File: src/rtl/lock_sweep_pkg.sv
// Shared types and helpers for the ADPLL lock-range sweeper.
package lock_sweep_pkg;

    typedef enum logic [2:0] {
        ST_IDLE,
        ST_SETTLE,
        ST_DWELL,
        ST_STEP,
        ST_DONE
    } sweep_state_t;

    localparam int unsigned SETTLE_CYCLES_DEF = 1024;
    localparam int unsigned DWELL_CYCLES_DEF  = 4096;
    localparam int unsigned LOCK_TOL_DEF      = 2;

    // |x| for a sign-extended width-bit value; the most negative code maps to the max positive.
    function automatic logic [31:0] sat_abs(input logic signed [31:0] x, input int unsigned width);
        logic signed [31:0] lim;
        lim = 32'sd1 <<< (width - 1);
        if (x == -lim) begin
            return unsigned'(32'(lim - 32'sd1));
        end
        if (x < 0) begin
            return unsigned'(32'(-x));
        end
        return unsigned'(32'(x));
    endfunction

endpackage

File: src/rtl/lock_window_check.sv
// Dwell-window counter and per-point lock accumulator (|error| <= LOCK_TOL on every cycle).
module lock_window_check
    import lock_sweep_pkg::*;
#(
    parameter int unsigned DWELL_CYCLES = DWELL_CYCLES_DEF,
    parameter int unsigned ERR_WIDTH    = 8,
    parameter int unsigned LOCK_TOL     = LOCK_TOL_DEF
) (
    input  logic                 clk,
    input  logic                 rst,
    input  logic                 clear,
    input  logic                 enable,
    input  logic [ERR_WIDTH-1:0] error_i,
    output logic                 window_done,
    output logic                 window_locked
);

    localparam int unsigned CNT_W = (DWELL_CYCLES > 1) ? $clog2(DWELL_CYCLES) : 1;

    logic [CNT_W-1:0] cnt_q, cnt_d;
    logic             locked_q, locked_d;
    logic [31:0]      err_abs_c;

    assign err_abs_c     = sat_abs(32'(signed'(error_i)), ERR_WIDTH);
    assign window_done   = enable && (cnt_q == CNT_W'(DWELL_CYCLES - 1));
    assign window_locked = locked_q;

    always_comb begin
        cnt_d    = cnt_q;
        locked_d = locked_q;
        if (clear) begin
            cnt_d    = '0;
            locked_d = 1'b1;
        end else if (enable) begin
            if (err_abs_c > LOCK_TOL) begin
                locked_d = 1'b0;
            end
            cnt_d = window_done ? '0 : cnt_q + CNT_W'(1);
        end
    end

    always_ff @(posedge clk or posedge rst) begin
        if (rst) begin
            cnt_q    <= '0;
            locked_q <= 1'b0;
        end else begin
            cnt_q    <= cnt_d;
            locked_q <= locked_d;
        end
    end

endmodule

File: src/rtl/lock_range_sweeper.sv
// Steps PhaseAccum k across a range and records the lowest/highest k where the ADPLL held lock.
// Define LOCK_SWEEP_EARLY_STOP_EN to end the sweep at the first unlocked point after a lock.
module lock_range_sweeper
    import lock_sweep_pkg::*;
#(
    parameter int unsigned K_WIDTH       = 16,
    parameter int unsigned ERR_WIDTH     = 8,
    parameter int unsigned SETTLE_CYCLES = SETTLE_CYCLES_DEF,
    parameter int unsigned DWELL_CYCLES  = DWELL_CYCLES_DEF,
    parameter int unsigned LOCK_TOL      = LOCK_TOL_DEF
) (
    input  logic                 fpga_clk_i,
    input  logic                 reset_i,
    input  logic                 start_i,
    input  logic                 abort_i,
    input  logic [K_WIDTH-1:0]   k_start_i,
    input  logic [K_WIDTH-1:0]   k_stop_i,
    input  logic [K_WIDTH-1:0]   k_step_i,
    input  logic [ERR_WIDTH-1:0] error_i,
    output logic [K_WIDTH-1:0]   k_val_o,
    output logic                 osc_enable_o,
    output logic                 busy_o,
    output logic                 done_o,
    output logic                 found_o,
    output logic [K_WIDTH-1:0]   lock_lo_o,
    output logic [K_WIDTH-1:0]   lock_hi_o
);

    localparam int unsigned SCNT_W = (SETTLE_CYCLES > 1) ? $clog2(SETTLE_CYCLES) : 1;

    sweep_state_t       state_q, state_d;
    logic [K_WIDTH-1:0] k_q, k_d;
    logic [K_WIDTH-1:0] stop_q, stop_d;
    logic [K_WIDTH-1:0] step_q, step_d;
    logic [K_WIDTH-1:0] lo_q, lo_d;
    logic [K_WIDTH-1:0] hi_q, hi_d;
    logic               found_q, found_d;
    logic               busy_q, busy_d;
    logic               done_q, done_d;
    logic [SCNT_W-1:0]  scnt_q, scnt_d;
    logic               win_clear, win_en, win_done, win_locked;
    logic [K_WIDTH:0]   next_k_c;

    lock_window_check #(
        .DWELL_CYCLES (DWELL_CYCLES),
        .ERR_WIDTH    (ERR_WIDTH),
        .LOCK_TOL     (LOCK_TOL)
    ) u_window (
        .clk           (fpga_clk_i),
        .rst           (reset_i),
        .clear         (win_clear),
        .enable        (win_en),
        .error_i       (error_i),
        .window_done   (win_done),
        .window_locked (win_locked)
    );

    always_comb begin
        state_d   = state_q;
        k_d       = k_q;
        stop_d    = stop_q;
        step_d    = step_q;
        lo_d      = lo_q;
        hi_d      = hi_q;
        found_d   = found_q;
        scnt_d    = scnt_q;
        win_clear = 1'b0;
        win_en    = 1'b0;
        // One extra bit so a wrap past the top of the k range is visible as carry.
        next_k_c  = {1'b0, k_q} + {1'b0, step_q};

        case (state_q)
            ST_IDLE: begin
                if (start_i && !abort_i) begin
                    k_d     = k_start_i;
                    stop_d  = k_stop_i;
                    step_d  = k_step_i;
                    found_d = 1'b0;
                    lo_d    = '0;
                    hi_d    = '0;
                    scnt_d  = '0;
                    state_d = ST_SETTLE;
                end
            end
            ST_SETTLE: begin
                if (scnt_q == SCNT_W'(SETTLE_CYCLES - 1)) begin
                    scnt_d    = '0;
                    win_clear = 1'b1;
                    state_d   = ST_DWELL;
                end else begin
                    scnt_d = scnt_q + SCNT_W'(1);
                end
            end
            ST_DWELL: begin
                win_en = 1'b1;
                if (win_done) begin
                    state_d = ST_STEP;
                end
            end
            ST_STEP: begin
                if (win_locked) begin
                    if (!found_q) begin
                        lo_d    = k_q;
                        found_d = 1'b1;
                    end
                    hi_d = k_q;
                end
                if ((step_q == '0) || next_k_c[K_WIDTH] || (next_k_c[K_WIDTH-1:0] > stop_q)) begin
                    state_d = ST_DONE;
                end
`ifdef LOCK_SWEEP_EARLY_STOP_EN
                else if (!win_locked && found_q) begin
                    state_d = ST_DONE;
                end
`endif
                else begin
                    k_d     = next_k_c[K_WIDTH-1:0];
                    scnt_d  = '0;
                    state_d = ST_SETTLE;
                end
            end
            ST_DONE: begin
                state_d = ST_IDLE;
            end
            default: begin
                state_d = ST_IDLE;
            end
        endcase

        if (abort_i && (state_q != ST_IDLE)) begin
            state_d = ST_IDLE;
            k_d     = k_q;
        end

        busy_d = (state_d == ST_SETTLE) || (state_d == ST_DWELL) || (state_d == ST_STEP);
        done_d = (state_d == ST_DONE);
    end

    always_ff @(posedge fpga_clk_i or posedge reset_i) begin
        if (reset_i) begin
            state_q <= ST_IDLE;
            k_q     <= '0;
            stop_q  <= '0;
            step_q  <= '0;
            lo_q    <= '0;
            hi_q    <= '0;
            found_q <= 1'b0;
            busy_q  <= 1'b0;
            done_q  <= 1'b0;
            scnt_q  <= '0;
        end else begin
            state_q <= state_d;
            k_q     <= k_d;
            stop_q  <= stop_d;
            step_q  <= step_d;
            lo_q    <= lo_d;
            hi_q    <= hi_d;
            found_q <= found_d;
            busy_q  <= busy_d;
            done_q  <= done_d;
            scnt_q  <= scnt_d;
        end
    end

    assign k_val_o      = k_q;
    assign osc_enable_o = busy_q;
    assign busy_o       = busy_q;
    assign done_o       = done_q;
    assign found_o      = found_q;
    assign lock_lo_o    = lo_q;
    assign lock_hi_o    = hi_q;

endmodule

File: config.mk
export PLATFORM = asap7
export DESIGN_NAME = lock_range_sweeper
export DESIGN_NICKNAME = d
export VERILOG_FILES = /design/src/rtl/lock_sweep_pkg.sv /design/src/rtl/lock_window_check.sv /design/src/rtl/lock_range_sweeper.sv
export SDC_FILE = /design/constraint.sdc
export NUM_CORES = 1
export LEC_CHECK = 0
export BUFFER_PORTS_ARGS = -buffer_cell BUFx2_ASAP7_75t_R
export CORE_MARGIN = 1.5
export CORE_UTILIZATION = 55
export CORNER = TC
export CTS_BUF_LIST = BUFx8_ASAP7_75t_R
export CTS_CLUSTER_SIZE = 8
export DETAILED_ROUTE_END_ITERATION = 7
export PLACE_DENSITY = 0.8
export SYNTH_ARGS = -nofsm -noshare
export SYNTH_HDL_FRONTEND = slang
export SYNTH_SLANG_ARGS = --single-unit
File: constraint.sdc
# times in ps, capacitances in fF
create_clock -name fpga_clk_i -period 1565 [get_ports fpga_clk_i]
set_input_delay 156.5 -clock fpga_clk_i [delete_from_list [all_inputs] [get_ports fpga_clk_i]]
set_output_delay 156.5 -clock fpga_clk_i [all_outputs]
set_load 3 [all_outputs]
Word level (Yosys, flattened, before mapping):

Index checks and enable logic that the tools add are counted.

* register bits after elaboration: 109
* input bits: 60
* output and inout bits: 52

* $add $sub $neg: 4
* order comparisons: 3
* equality and inequality tests: 14
* multiplexer cells: 38
* bitwise gates (word level): 1
* reductions and logical operators: 21

Operators by type and width (number)
* $mux 32: 4
* $mux 16: 6
* $pmux 16 s2: 3
* $mux 12: 3
* $gt 32x2->1 const B: 1
* $neg 8->32: 1
* $mux 10: 3
* $pmux 10 s3: 1
* $add 16x16->17: 1
* $gt 16x16->1: 1
* $logic_not 16->1: 1
* $mux 3: 5
* $add 12x1->12 const B: 1
* $eq 12x12->1 const B: 1
* $eq 3x2->1 const B: 4
* $pmux 3 s4: 1
* $mux 1: 11
* $add 10x1->10 const B: 1
* $eq 10x10->1 const B: 1
* $eq 8x8->1 const B: 1
* $lt 8x1->1 const B: 1
* $reduce_and 4->1: 2
* $eq 3x1->1 const B: 2
* $ne 2x2->1 const B: 3
* 12 further kinds: 22

Logic depth before layout (Yosys ltp):

Gate-level depths: netlist of the first run.

* depth after elaboration: 9
* gate-level depth with buffers: 16

Modules after synthesis:

From an unflattened synthesis of the first run, not the netlist that was laid out.

* cells, all modules: 752
* area, all modules: 105.311 um^2

By module, submodules not included
* lock_range_sweeper: instances 1, cells each 684, area an instance 94.872 um^2, sequential area each 36.013 um^2
* lock_window_check: instances 1, cells each 68, area an instance 10.439 um^2, sequential area each 4.928 um^2

Worst setup path after synthesis of the first run:

Ideal clock, no wire load.

* path type: flip-flop to flip-flop
* start point: register k_q[1] (netlist: k_val_o[1])
* end point: register k_q[7] (netlist: k_val_o[7])
* setup time: 18.9 ps
* arrival: 518.2 ps
* slack: 1027.9 ps
* cell stages (with the launch flop): 16
* buffers on the path: 2
* path through: DFFASRHQNx1 INVx1 FAx1 MAJx2 MAJx2 OR3x1 BUFx2 AO21x1 NAND3x1 AND5x1 NAND3x1 OA22x2 OAI21x1 BUFx2 AO21x1 OA21x2

* longest elaborated chain between the ends: 5
* elaborated cells between the ends (all ways): 8

RTL lines
* start, declared: RTL line lock_range_sweeper.sv:32 `logic [K_WIDTH-1:0] k_q, k_d;`
* start signal, assigned: RTL line lock_range_sweeper.sv:153 `k_q <= k_d;`
* $add 16x16->17 (*): RTL line lock_range_sweeper.sv:70 `next_k_c = {1'b0, k_q} + {1'b0, step_q};`
* $gt 16x16->1 / $logic_or 1x1->1 (equally long branches): RTL line lock_range_sweeper.sv:108 `if ((step_q == '0) || next_k_c[K_WIDTH] || (next_k_c[K_WIDTH-1:0] > stop_q)) begin`
* $logic_or 1x1->1: RTL line lock_range_sweeper.sv:108
* $ne 2x2->1 (no line)
* $reduce_and 4->1 (no line)

Mark *: on every way between the ends. The rest lies on a longest branch, timed or not. The select of a mux whose other input is x is not followed.
A chain may end at the register's enable or synchronous reset.

Worst setup path in the final report of the first run:

* start point: register k_q[0] (netlist: k_val_o[0])
* end point: register k_q[7] (netlist: k_val_o[7])

Same word-level chain as after synthesis.

==> results.txt, run 1 <==
----------------------------------------------------
[Timing]
  Minimum clock period ... 611 ps
  Final count of negative-setup-slack endpoints ... 0
  Slew at the pin closest to its max-slew limit ... 217 ps
  Final critical-path share of the clock period ... between 30% and 40%
  Setup repair after global routing missed its margin ... false
  Final max-slew violation count ... 0
  Final total negative setup slack ... 0 ps
  Worst-case clock skew ... 4.57 ps
  Fmax ... 1640 MHz
  Remaining max-slew budget at the tightest pin ... 32.3%
  Setup WS post-layout ... 954 ps
  Fin. Hold Viols ... 0

[Drt]
  Residual antenna-violating net count after detailed routing ... 0
  Count of routing violations after the opening detailed-route iteration ... 178
  Count of vias placed by the detailed router ... between 7k and 8k
  Drt total wl ... 2260 µm
  Post-detailed-route via-to-cell ratio ... approximately 7.4
  Number of search-and-repair iterations in the first detailed-routing pass ... 4
  DRC violation count after routing ... 0
  Avg WL per Cell ... 2.14 µm

[Critical path]
  Worst Path Class, Setup ... flip-flop to flip-flop
  Required @ worst endpoint ... approximately 1600 ps
  Cell family with most CP delay ... simple AND/OR/NAND/NOR gates
  Max stage delay on crit path ... ~88 ps
  Slowest-stage cell, CP ... DFFASRHQNx1_ASAP7_75t_R
  Worst EP arrival ... 651 ps
  Type of destination of the critical path ... flip-flop
  Highest fanout seen on the critical path ... 17
  Crit path cell chain ... NOR2x1, FAx1, MAJx2, MAJx2, OR3x1, AND3x1, NOR2x1, XNOR2x2, NAND3x1, OA22x2, OAI21x1, NAND2x2, OA21x2
  Number of buffer and inverter stages on the critical path ... 0
  Kind of start point of the critical path ... flip-flop

[Clock tree]
  CTS clk-pin slew, worst paths ... 20 ps
  Setup fix buffers added after clock tree synthesis ... 0
  Clock insertion delay at the later pin of the skew report ... 58 ps
  H-tree lvl count ... 3
  CTS Sinks ... 108
  Clock Root Buffer ... BUFx8_ASAP7_75t_R
  Resize count post-CTS ... 0
  Number of hold-repair buffers added at the cts stage ... 0
  Clock tree from TritonCTS ... done
  Clock buffers created by TritonCTS ... 9
  Max Buffers Root-to-Sink ... 2

[Final layout]
  Most common cell after layout, fill and taps aside ... BUFx2_ASAP7_75t_R
  Top library cells by usage in the layout, fill and taps aside ... 111 x BUFx2_ASAP7_75t_R, 108 x DFFASRHQNx1_ASAP7_75t_R, 108 x TIEHIx1_ASAP7_75t_R, 77 x NAND2x1_ASAP7_75t_R, 68 x INVx1_ASAP7_75t_R
  Diode count ... 0
  Fraction of final layout cells sized beyond drive strength 1 ... a little under a third
  Layout-stage area growth over the synthesis result ... 12.8%
  Utilization after layout ... 63.1%
  Filler-free cell count of the finished design ... 1058
  Fin nets ... 1012

[Synthesis]
  Total of warnings raised by yosys ... 1
  Distinct cells, synth ... 46
  Post-synthesis register bit count ... 108
  Share of synthesized registers carrying an async set or reset ... 100%
  Primary flip-flop cell chosen by synthesis mapping ... DFFASRHQNx1_ASAP7_75t_R
  Per-instance average area after synthesis ... ~0.14 µm²
  Total standard cell area after synthesis ... about 110 µm²
  Synthesized netlist cell count ... 769
  Sequential fraction of the synthesis area ... 38.1%

[Power and ir drop]
  Net switching fraction of the power ... 47.4%
  Pint ... roughly 0.32 mW
  Power per cell area ... 4980 nW/µm²
  Sequential fraction of design power ... 22.4%
  Clock network fraction of total power ... 8.9%
  Maximum vdd drop ... about 1.8 mV
  Leakage ... 82.7 nW
  Power Total ... 0.603 mW
  Net switching power ... roughly 0.29 mW
  Part of the total power dissipated in combinational logic ... between 60 and 70%

[GRT]
  First-pass GRT wire length ... about 3500 µm
  Leftover overflow at the end of global routing ... 0
  Pin count of the biggest net entering global routing ... 62
  Via count of the first global-routing pass ... 6867
  All-Layer GR Usage ... a little under a tenth

[Placement]
  Port Buffers ... around 110
  Post-Place Cells ... 1042
  Worst-case setup slack after placement ... between 900 and 1000 ps
  Routability Congestion ... 0.582
  Placed wire-length estimate ... approximately 1700 µm

[Floorplan]
  Starting Density ... a little under three fifths
  Total I/O pin count ... 112
  Die width ... about 17 µm
  Total die area ... 288 µm²
  Die Y-Extent ... 17.0 µm
  Site Rows ... a little over 50
  Core box area ... 192 µm²

[Run status]
  Run status ... completed

[Hold path]
  Class of the tightest hold or removal check ... flip-flop to flip-flop

[Flow run]
  Max Cap Viol ... 0

----------------------------------------------------
==> cell families after synthesis <==
group / share of synthesized area (%)
other: 0.0407
xor gates and xnor gates: 7.75
and+or+nand+nor: 24.2
adders and majority gates: 1.41
AOI/OAI and AO/OA: 21.3
buffers and inverters: 7.10
DFF: 38.1
==> power groups by stage <==
stage / clock network [mW] / registers (mW) / logic, mW
floorplan: 0 / 0.113 / 0.404
global placement: 0 / 0.136 / 0.407
detailed placement: 0 / 0.136 / 0.410
CTS: 0.0542 / 0.135 / 0.411
global route: 0.0566 / 0.137 / 0.430
finish: 0.0537 / 0.135 / 0.414
==> metrics by stage <==
step	hold WS [ps]	area [µm²]
after floorplan	55.6	112
after global placement	57.2	119
after detailed placement	57.5	119
after CTS	57.3	121
after global routing	58.3	121
final	57.0	121
==> flip-flops by register name, indices dropped and copies added, names as in the netlist <==
name	count
k_val_o	16
lock_hi_o	16
lock_lo_o	16
step_q	16
stop_q	16
u_window.cnt_q	12
scnt_q	10
state_q	2
busy_o	1
done_o	1
found_o	1
u_window.window_locked	1
==> Yosys cell counts, types with 5 or more instances <==
master / instances / area [µm²]
MAJx2_ASAP7_75t_R: 10 / 1.31
AO21x1_ASAP7_75t_R: 58 / 5.07
XNOR2x2_ASAP7_75t_R: 21 / 3.37
OR4x1_ASAP7_75t_R: 17 / 1.74
OA211x2_ASAP7_75t_R: 11 / 1.28
AND2x2_ASAP7_75t_R: 22 / 1.92
AOI211x1_ASAP7_75t_R: 7 / 1.22
NOR2x1_ASAP7_75t_R: 38 / 3.32
INVx1_ASAP7_75t_R: 68 / 2.97
OR2x2_ASAP7_75t_R: 24 / 2.10
BUFx2_ASAP7_75t_R: 29 / 2.11
NOR3x1_ASAP7_75t_R: 5 / 0.802
OR3x1_ASAP7_75t_R: 27 / 2.36
XNOR2x1_ASAP7_75t_R: 8 / 1.40
OA21x2_ASAP7_75t_R: 47 / 4.80
AND3x1_ASAP7_75t_R: 41 / 3.59
XOR2x2_ASAP7_75t_R: 20 / 3.21
NAND2x1_ASAP7_75t_R: 77 / 6.74
BUFx6f_ASAP7_75t_R: 8 / 1.17
DFFASRHQNx1_ASAP7_75t_R: 108 / 40.9
AND4x1_ASAP7_75t_R: 18 / 1.84
AOI21x1_ASAP7_75t_R: 13 / 1.52
OAI22x1_ASAP7_75t_R: 20 / 2.92
BUFx3_ASAP7_75t_R: 10 / 0.875
OAI21x1_ASAP7_75t_R: 22 / 2.57
==> final cells by class <==
cell class,count,area (µm²)
fill,1063,70.8
timing repair buffer,114,8.35
inverter,68,3.00
tap,102,2.97
tie,108,4.72
multi-input combinational,542,58.8
sequential,108,40.9
clock inverter,6,0.583
clock buffer,10,1.75
==> metal layers <==
layer | GRT usage, % | wire length, µm
M6 | 0 | 0
M2 | 21.1 | 782
M3 | 18.9 | 1130
M5 | 3.37 | 115
M7 | 0 | 0
M4 | 2.29 | 229
==> final timing paths <==
check,startpoint,end,slack [ps],depth (start not counted)
worst max-delay path,k_val_o[0],k_val_o[7],954,13
worst min-delay path,lock_hi_o[12],lock_hi_o[12],57,1
worst max register to register,k_val_o[0],k_val_o[7],954,13
worst min register to register,lock_hi_o[12],lock_hi_o[12],57,1
max in group asynchronous,reset_i,lock_lo_o[0],1297,3
min in group asynchronous,reset_i,stop_q[12],119,2
Note: power is estimated with default switching activity, not from simulation.
==> run 2, diff against run 1 <==
--- a/config.mk
+++ b/config.mk
@@ -5,14 +5,15 @@
 export SDC_FILE = /design/constraint.sdc
 export NUM_CORES = 1
 export LEC_CHECK = 0
+export ABC_AREA = 1
 export BUFFER_PORTS_ARGS = -buffer_cell BUFx2_ASAP7_75t_R
 export CORE_MARGIN = 1.5
-export CORE_UTILIZATION = 55
+export CORE_UTILIZATION = 54
 export CORNER = TC
 export CTS_BUF_LIST = BUFx8_ASAP7_75t_R
 export CTS_CLUSTER_SIZE = 8
 export DETAILED_ROUTE_END_ITERATION = 7
-export PLACE_DENSITY = 0.8
+export PLACE_DENSITY = 0.82
 export SYNTH_ARGS = -nofsm -noshare
 export SYNTH_HDL_FRONTEND = slang
 export SYNTH_SLANG_ARGS = --single-unit
==> constraint.sdc (replaced) <==
# times in ps, capacitances in fF
create_clock -name fpga_clk_i -period 530 [get_ports fpga_clk_i]
set_input_delay 53 -clock fpga_clk_i [delete_from_list [all_inputs] [get_ports fpga_clk_i]]
set_output_delay 53 -clock fpga_clk_i [all_outputs]
set_load 3 [all_outputs]
==> results.txt, run 2 <==
----------------------------------------------------
[Critical path]
  Highest fanout seen on the critical path ... 17 (unchanged)
  Worst setup startpoint ... k_val_o[9]
  End of the worst register-to-register path ... k_val_o[0]
  Worst setup slack for register-to-register paths ... 14 ps (-940 ps)
  Worst EP arrival ... 554 ps (-97 ps)
  Worst Path Class, Setup ... flip-flop to flip-flop
  Required @ worst endpoint ... 568 ps (-1038 ps)
  Worst reg2reg path startpoint ... k_val_o[9]
  Kind of start point of the critical path ... flip-flop
  Type of destination of the critical path ... flip-flop
  Worst reg-to-reg path cell count ... 17 (+4)

[Hold path]
  Hold path startpoint ... k_stop_i[9]
  Class of the tightest hold or removal check ... input pin to flip-flop
  Worst-case hold path end point ... stop_q[9]
  Hold path cells ... 2 (+1)

[Clock tree]
  Clock tree from TritonCTS ... done
  Clock insertion delay at the later pin of the skew report ... 58 ps (about the same)
  Max Buffers Root-to-Sink ... 2 (unchanged)
  CTS Sinks ... 108 (unchanged)
  Clock buffers created by TritonCTS ... 9 (unchanged)
  CTS clk-pin slew, worst paths ... 21 ps (about the same)
  Clock Root Buffer ... BUFx8_ASAP7_75t_R
  H-tree lvl count ... 3 (unchanged)
  Number of hold-repair buffers added at the cts stage ... 0 (unchanged)

[Power and ir drop]
  Clock network fraction of total power ... 9.2% (+0.3 points)
  Net switching fraction of the power ... 51.9% (+4.5 points)
  Sequential fraction of design power ... 21.1% (-1.3 points)
  Pint ... 0.834 mW (+160%)
  Leakage ... 88.9 nW (+7.5%)
  Part of the total power dissipated in combinational logic ... 69.7% (+1.0 points)
  Power per cell area ... 13600 nW/µm² (+170%)
  Maximum vdd drop ... 5.05 mV (+180%)
  Net switching power ... 0.901 mW (+220%)

[Final layout]
  Utilization after layout ... 65.6% (+2.4 points)
  Diode count ... 0 (unchanged)
  Most common cell after layout, fill and taps aside ... INVx1_ASAP7_75t_R
  Fraction of final layout cells sized beyond drive strength 1 ... 25.3% (-5.7 points)
  Top library cells by usage in the layout, fill and taps aside ... 140 x INVx1_ASAP7_75t_R, 112 x BUFx2_ASAP7_75t_R, 108 x DFFASRHQNx1_ASAP7_75t_R, 108 x TIEHIx1_ASAP7_75t_R, 107 x NOR2x1_ASAP7_75t_R
  Filler-free cell count of the finished design ... 1176 (+11%)
  Layout-stage area growth over the synthesis result ... 18.1%
  Fin nets ... 1130 (+12%)

[Run status]
  Run status ... completed

[Synthesis]
  Proportion of netlist area held by the largest area contributor ... 38.0% (-0.14 points)
  Total of warnings raised by yosys ... 1 (unchanged)
  Leading area contributor after synthesis ... DFFASRHQNx1_ASAP7_75t_R
  Synthesized netlist cell count ... 827 (+7.5%)
  Commonest cells in the synthesized netlist ... 140 x INVx1_ASAP7_75t_R, 108 x DFFASRHQNx1_ASAP7_75t_R, 107 x NOR2x1_ASAP7_75t_R
  Post-synthesis register bit count ... 108 (unchanged)
  Sequential fraction of the synthesis area ... 38.0% (-0.14 points)
  Distinct cells, synth ... 41 (-11%)
  Most area-consuming cells after synthesis ... DFFASRHQNx1_ASAP7_75t_R 38%, NOR2x1_ASAP7_75t_R 8.7%, OAI21x1_ASAP7_75t_R 6.8%
  Primary flip-flop cell chosen by synthesis mapping ... DFFASRHQNx1_ASAP7_75t_R
  Share of synthesized registers carrying an async set or reset ... 100% (unchanged)
  Total standard cell area after synthesis ... 108 µm² (+0.37%)
  Per-instance average area after synthesis ... 0.130 µm² (-6.7%)
  Most common cell in the synthesized netlist ... INVx1_ASAP7_75t_R

[Floorplan]
  Total die area ... 293 µm² (+1.8%)
  Core box area ... 194 µm² (+1.2%)
  Site Rows ... 51 (unchanged)
  Total I/O pin count ... 112 (unchanged)
  Die Y-Extent ... 17.1 µm (+0.91%)
  Starting Density ... 55.5% (-0.44 points)
  Die width ... 17.1 µm (+0.91%)

[Timing]
  Final max-slew violation count ... 0 (unchanged)
  Remaining max-slew budget at the tightest pin ... 30.2% (-2.1 points)
  Fmax ... 1940 MHz (+18%)
  Final critical-path share of the clock period ... 97.4% (+58 points)
  Slew at the pin closest to its max-slew limit ... 223 ps (+6.61 ps)
  Minimum clock period ... 516 ps (-94.6 ps)
  Fin. Hold Viols ... 0 (unchanged)
  Final count of negative-setup-slack endpoints ... 0 (unchanged)
  Worst-case clock skew ... 4.80 ps (+0.232 ps)

[GRT]
  Leftover overflow at the end of global routing ... 0 (unchanged)
  Pin count of the biggest net entering global routing ... 67 (+8.1%)
  First-pass GRT wire length ... 3560 µm (+2.7%)
  Via count of the first global-routing pass ... 6976 (+1.6%)
  All-Layer GR Usage ... 9.18% (-0.15 points)

[Drt]
  DRC violation count after routing ... 0 (unchanged)
  Count of vias placed by the detailed router ... 7806 (+0.31%)
  Drt total wl ... 2260 µm (about the same)
  Residual antenna-violating net count after detailed routing ... 0 (unchanged)
  Number of search-and-repair iterations in the first detailed-routing pass ... 4 (unchanged)
  Post-detailed-route via-to-cell ratio ... 6.64 (-9.8%)
  Count of routing violations after the opening detailed-route iteration ... 209 (+17%)
  Avg WL per Cell ... 1.92 µm (-10%)

[Placement]
  Post-Place Cells ... 1144 (+9.8%)
  Routability Congestion ... 0.564 (-3.1%)
  Port Buffers ... 111 (unchanged)
  Placed wire-length estimate ... 1800 µm (+3.8%)

[Flow run]
  Max Cap Viol ... 0 (unchanged)

----------------------------------------------------
[run 2: how the worst max path moves through the flow]
stage / slack (ps) / end
5_1_grt: -0.3 / k_val_o[9]
3_5_place_dp: -6 / k_val_o[0]
2_1_floorplan: 9 / scnt_q[1]
4_1_cts: 0.03 / k_val_o[0]
3_3_place_gp: 4 / k_val_o[4]
6_report: 14 / k_val_o[0]
[run 2: power by group through the flow]
stage,sequential [mW],clock [mW],combinational [mW]
after floorplan,0.361,0,1.03
after global placement,0.370,0,1.16
after detailed placement,0.371,0,1.18
after CTS,0.366,0.161,1.18
after global routing,0.372,0.169,1.26
final,0.366,0.160,1.21
[run 2: critical path, cell delays in order (launching register included)]
cell                     delay, ps
DFFASRHQNx1_ASAP7_75t_R         74
XOR2x2_ASAP7_75t_R              54
INVx3_ASAP7_75t_R               16
NOR2x2_ASAP7_75t_R              19
AND2x4_ASAP7_75t_R              25
AOI211x1_ASAP7_75t_R            31
NAND2x1_ASAP7_75t_R             37
NOR2x2_ASAP7_75t_R              22
NOR2x1_ASAP7_75t_R              20
NOR2x1_ASAP7_75t_R              15
OAI21x1_ASAP7_75t_R             16
NOR2x1_ASAP7_75t_R              22
NAND3x1_ASAP7_75t_R             21
AOI21x1_ASAP7_75t_R             19
OAI21x1_ASAP7_75t_R             18
BUFx6f_ASAP7_75t_R              35
NAND3x1_ASAP7_75t_R             22
NAND2x2_ASAP7_75t_R             17
[run 2: area by class of cell]
| class | instances | area [µm²] |
|---|---|---|
| inverters | 150 | 6.75 |
| clock buffers | 10 | 1.75 |
| repair buffers | 152 | 11.9 |
| flip-flops and latches | 108 | 40.9 |
| multi-input cells | 540 | 57.6 |
| clock inverters | 6 | 0.583 |
| well taps | 102 | 2.97 |
| fillers | 1058 | 66.8 |
| tie cells | 108 | 4.72 |
[run 2: per-stage QoR]
stage | instance area, µm² | hold WS (ps) | setup WS (ps) | power (mW) | setup TNS (ps)
after global routing | 127 | 9.64 | -0.310 | 1.80 | -0.310
final | 127 | 12.6 | 13.8 | 1.74 | 0
after CTS | 126 | 12.1 | 0.0280 | 1.71 | 0
after detailed placement | 123 | 56.5 | -6.48 | 1.55 | -29.6
after global placement | 123 | 55.8 | 4.12 | 1.53 | 0
after floorplan | 112 | 54.7 | 8.67 | 1.39 | 0
[run 2: what timing repair did]
| item | 4_1_cts | 5_1_grt |
|---|---|---|
| pin swaps | 0 | 20 |
| gates cloned | 0 | 1 |
| endpoints found under the hold margin | 0 | 0 |
| setup buffers | 1 | 14 |
| resized for setup | 1 | 2 |
| endpoints found under the setup margin | 5 | 23 |
[run 2: routing by layer]
metal	share of wire [%]	vias up	wire [µm]	track usage, %
M3	51	465	1150	19.3
M2	36	4265	812	20.6
M6	0	0	0	0
M1	-	3010	-	-
M5	2.8	0	63	2.12
M7	0	-	0	0
M4	10	66	232	2.60
[run 2: logic make-up (layout without fill, tap and decap cells)]
family | count (synthesis) | count (layout) | share of synthesized area (%)
adders and majority gates | 5 | 5 | 0.676
and+or+nand+nor | 285 | 285 | 26.2
xor gates and xnor gates | 32 | 32 | 4.79
AOI/OAI and AO/OA | 218 | 218 | 21.8
DFF | 108 | 108 | 38.0
buffers and inverters | 178 | 318 | 8.55
other | 1 | 108 | 0.0406
==> run 3, diff against run 2 <==
--- a/config.mk
+++ b/config.mk
@@ -7,6 +7,7 @@
 export LEC_CHECK = 0
 export ABC_AREA = 1
 export BUFFER_PORTS_ARGS = -buffer_cell BUFx2_ASAP7_75t_R
+export CORE_ASPECT_RATIO = 0.8
 export CORE_MARGIN = 1.5
 export CORE_UTILIZATION = 54
 export CORNER = TC
==> results.txt, run 3 (synthesis gave the netlist of run 2 again) <==
----------------------------------------------------
[Power and ir drop]
  Power Total ... 1.71 mW (-1.7%)
  Power per cell area ... 13500 nW/µm² (-0.66%)
  Sequential fraction of design power ... 21.7% (+0.6 points)
  Leakage ... 86.3 nW (-2.9%)
  Net switching power ... 0.898 mW (-0.34%)
  Net switching fraction of the power ... 52.6% (+0.71 points)
  Pint ... 0.808 mW (-3.1%)
  Clock network fraction of total power ... 9.1% (about the same)
  Maximum vdd drop ... 7.32 mV (+45%)
  Part of the total power dissipated in combinational logic ... 69.3% (-0.4 points)

[Flow run]
  Max Cap Viol ... 0 (unchanged)

[Critical path]
  Worst EP arrival ... 554 ps (about the same)
  Required @ worst endpoint ... 569 ps (about the same)
  Slowest-stage cell, CP ... DFFASRHQNx1_ASAP7_75t_R
  Max stage delay on crit path ... 83 ps (+9 ps)
  Cell family with most CP delay ... simple AND/OR/NAND/NOR gates
  Crit path cell chain ... XOR2x2, AND2x2, AOI21x1, NOR2x2, NAND2x1, NAND2x1, NOR2x2, OAI21x1, NAND2x1, NOR2x1, NAND3x2, NOR2x2, INVx2, OAI21x1, AOI21x1, BUFx6f, OAI21x1, NAND2x2
  Worst Path Class, Setup ... flip-flop to flip-flop
  Kind of start point of the critical path ... flip-flop
  Highest fanout seen on the critical path ... 9 (-8)
  Number of buffer and inverter stages on the critical path ... 2 (unchanged)
  Type of destination of the critical path ... flip-flop

[GRT]
  Leftover overflow at the end of global routing ... 0 (unchanged)
  Via count of the first global-routing pass ... 6990 (+0.20%)
  First-pass GRT wire length ... 3580 µm (+0.73%)
  Pin count of the biggest net entering global routing ... 65 (-3.0%)
  All-Layer GR Usage ... 9.49% (+0.31 points)

[Timing]
  Final total negative setup slack ... 0 ps (unchanged)
  Fmax ... 1940 MHz (+0.26%)
  Final max-slew violation count ... 0 (unchanged)
  Worst-case clock skew ... 4.74 ps (-0.0680 ps)
  Fin. Hold Viols ... 0 (unchanged)
  Final count of negative-setup-slack endpoints ... 0 (unchanged)
  Minimum clock period ... 515 ps (-1.33 ps)
  Slew at the pin closest to its max-slew limit ... 219 ps (-3.78 ps)
  Remaining max-slew budget at the tightest pin ... 31.4% (+1.2 points)
  Setup repair after global routing missed its margin ... true
  Final critical-path share of the clock period ... 97.1% (-0.25 points)

[Final layout]
  Diode count ... 0 (unchanged)
  Layout-stage area growth over the synthesis result ... 16.9%
  Fraction of final layout cells sized beyond drive strength 1 ... 24.3% (-1.1 points)
  Top library cells by usage in the layout, fill and taps aside ... 139 x INVx1_ASAP7_75t_R, 111 x BUFx2_ASAP7_75t_R, 108 x DFFASRHQNx1_ASAP7_75t_R, 108 x TIEHIx1_ASAP7_75t_R, 107 x NOR2x1_ASAP7_75t_R
  Most common cell after layout, fill and taps aside ... INVx1_ASAP7_75t_R
  Fin nets ... 1116 (-1.2%)
  Utilization after layout ... 64.3% (-1.3 points)

[Floorplan]
  Core box area ... 196 µm² (+0.91%)
  Die width ... 18.8 µm (+9.7%)
  Site Rows ... 46 (-9.8%)
  Starting Density ... 55.0% (-0.50 points)
  Total I/O pin count ... 112 (unchanged)
  Die Y-Extent ... 15.6 µm (-8.7%)
  Total die area ... 294 µm² (+0.17%)

[Clock tree]
  Clock tree from TritonCTS ... done
  Clock insertion delay at the later pin of the skew report ... 60 ps (about the same)
  Max Buffers Root-to-Sink ... 2 (unchanged)
  CTS clk-pin slew, worst paths ... 22 ps (about the same)
  H-tree lvl count ... 3 (unchanged)
  Clock buffers created by TritonCTS ... 9 (unchanged)
  CTS Sinks ... 108 (unchanged)
  Clock Root Buffer ... BUFx8_ASAP7_75t_R

[Drt]
  Count of vias placed by the detailed router ... 7925 (+1.5%)
  Number of search-and-repair iterations in the first detailed-routing pass ... 4 (unchanged)
  M4 wire length ... 285 µm (+23%)
  Post-detailed-route via-to-cell ratio ... 6.89 (+3.7%)
  Detailed-routing wirelength on M2 ... 862 µm (+6.2%)
  DRC violation count after routing ... 0 (unchanged)
  Residual antenna-violating net count after detailed routing ... 0 (unchanged)
  Count of routing violations after the opening detailed-route iteration ... 170 (-19%)
  Routed length on M3 ... 1090 µm (-5.2%)
  Avg WL per Cell ... 2.00 µm (+4.3%)
  Drt total wl ... 2310 µm (+2.1%)

[Placement]
  Routability Congestion ... 0.579 (+2.6%)
  Placed wire-length estimate ... 1820 µm (+1.0%)
  Port Buffers ... 111 (unchanged)

[Run status]
  Run status ... completed

[Hold path]
  Class of the tightest hold or removal check ... input pin to flip-flop

----------------------------------------------------
run 3: timing repair:
action	CTS	global route
hold buffers	0	0
gates resized for setup	0	3
endpoints found under the setup margin	0	16
setup buffers	0	11
run 3: final cells by class:
cell class	count	area, µm²
Timing Repair Buffer	138	10.7
Multi-Input combinational cell	540	57.6
Sequential cell	108	40.9
Tap cell	92	2.68
Tie cell	108	4.72
Fill cell	1047	69.9
Clock buffer	9	1.57
Clock inverter	6	1.01
Inverter	150	6.75
run 3: path summary, 6_finish.rpt:
| check | start | to | slack [ps] | depth (start not counted) |
|---|---|---|---|---|
| worst max-delay path | step_q[4] | k_val_o[0] | 15 | 18 |
| worst min-delay path | k_step_i[10] | step_q[10] | 12 | 2 |
| worst max register to register | step_q[4] | k_val_o[0] | 15 | 18 |
| worst min register to register | scnt_q[2] | scnt_q[2] | 56 | 1 |
| max in group asynchronous | reset_i | stop_q[12] | 382 | 3 |
| min in group asynchronous | reset_i | lock_hi_o[2] | 16 | 2 |
run 3: power by group through the flow:
| stage | clock network [mW] | logic, mW | registers [mW] |
|---|---|---|---|
| floorplan | 0 | 1.03 | 0.361 |
| global placement | 0 | 1.14 | 0.375 |
| detailed placement | 0 | 1.15 | 0.376 |
| CTS | 0.156 | 1.16 | 0.371 |
| global route | 0.162 | 1.23 | 0.375 |
| finish | 0.155 | 1.18 | 0.369 |
run 3: routing by layer:
layer	track usage (%)	part of all wire, %
M7	0	0
M6	0	0
M5	2.03	2.9
M4	2.82	12
M3	18.3	47
M2	23.3	37
run 3: worst register-to-register path: stages, from the launching register on:
cell	delay, ps
DFFASRHQNx1_ASAP7_75t_R	83
XOR2x2_ASAP7_75t_R	47
AND2x2_ASAP7_75t_R	30
AOI21x1_ASAP7_75t_R	27
NOR2x2_ASAP7_75t_R	23
NAND2x1_ASAP7_75t_R	28
NAND2x1_ASAP7_75t_R	24
NOR2x2_ASAP7_75t_R	20
OAI21x1_ASAP7_75t_R	18
NAND2x1_ASAP7_75t_R	17
NOR2x1_ASAP7_75t_R	19
NAND3x2_ASAP7_75t_R	23
NOR2x2_ASAP7_75t_R	17
INVx2_ASAP7_75t_R	11
OAI21x1_ASAP7_75t_R	13
AOI21x1_ASAP7_75t_R	29
BUFx6f_ASAP7_75t_R	32
OAI21x1_ASAP7_75t_R	19
NAND2x2_ASAP7_75t_R	16
run 3: per-stage QoR:
step	worst slack, ps	instances	hold slack, ps	cell area (µm²)
floorplan	8.67	934	54.7	112
global placement	18.3	1125	56.5	122
detailed placement	7.87	1125	56.4	122
CTS	7.55	1140	11.1	125
global route	-0.000888	1151	9.82	126
finish	15.2	1151	11.7	126
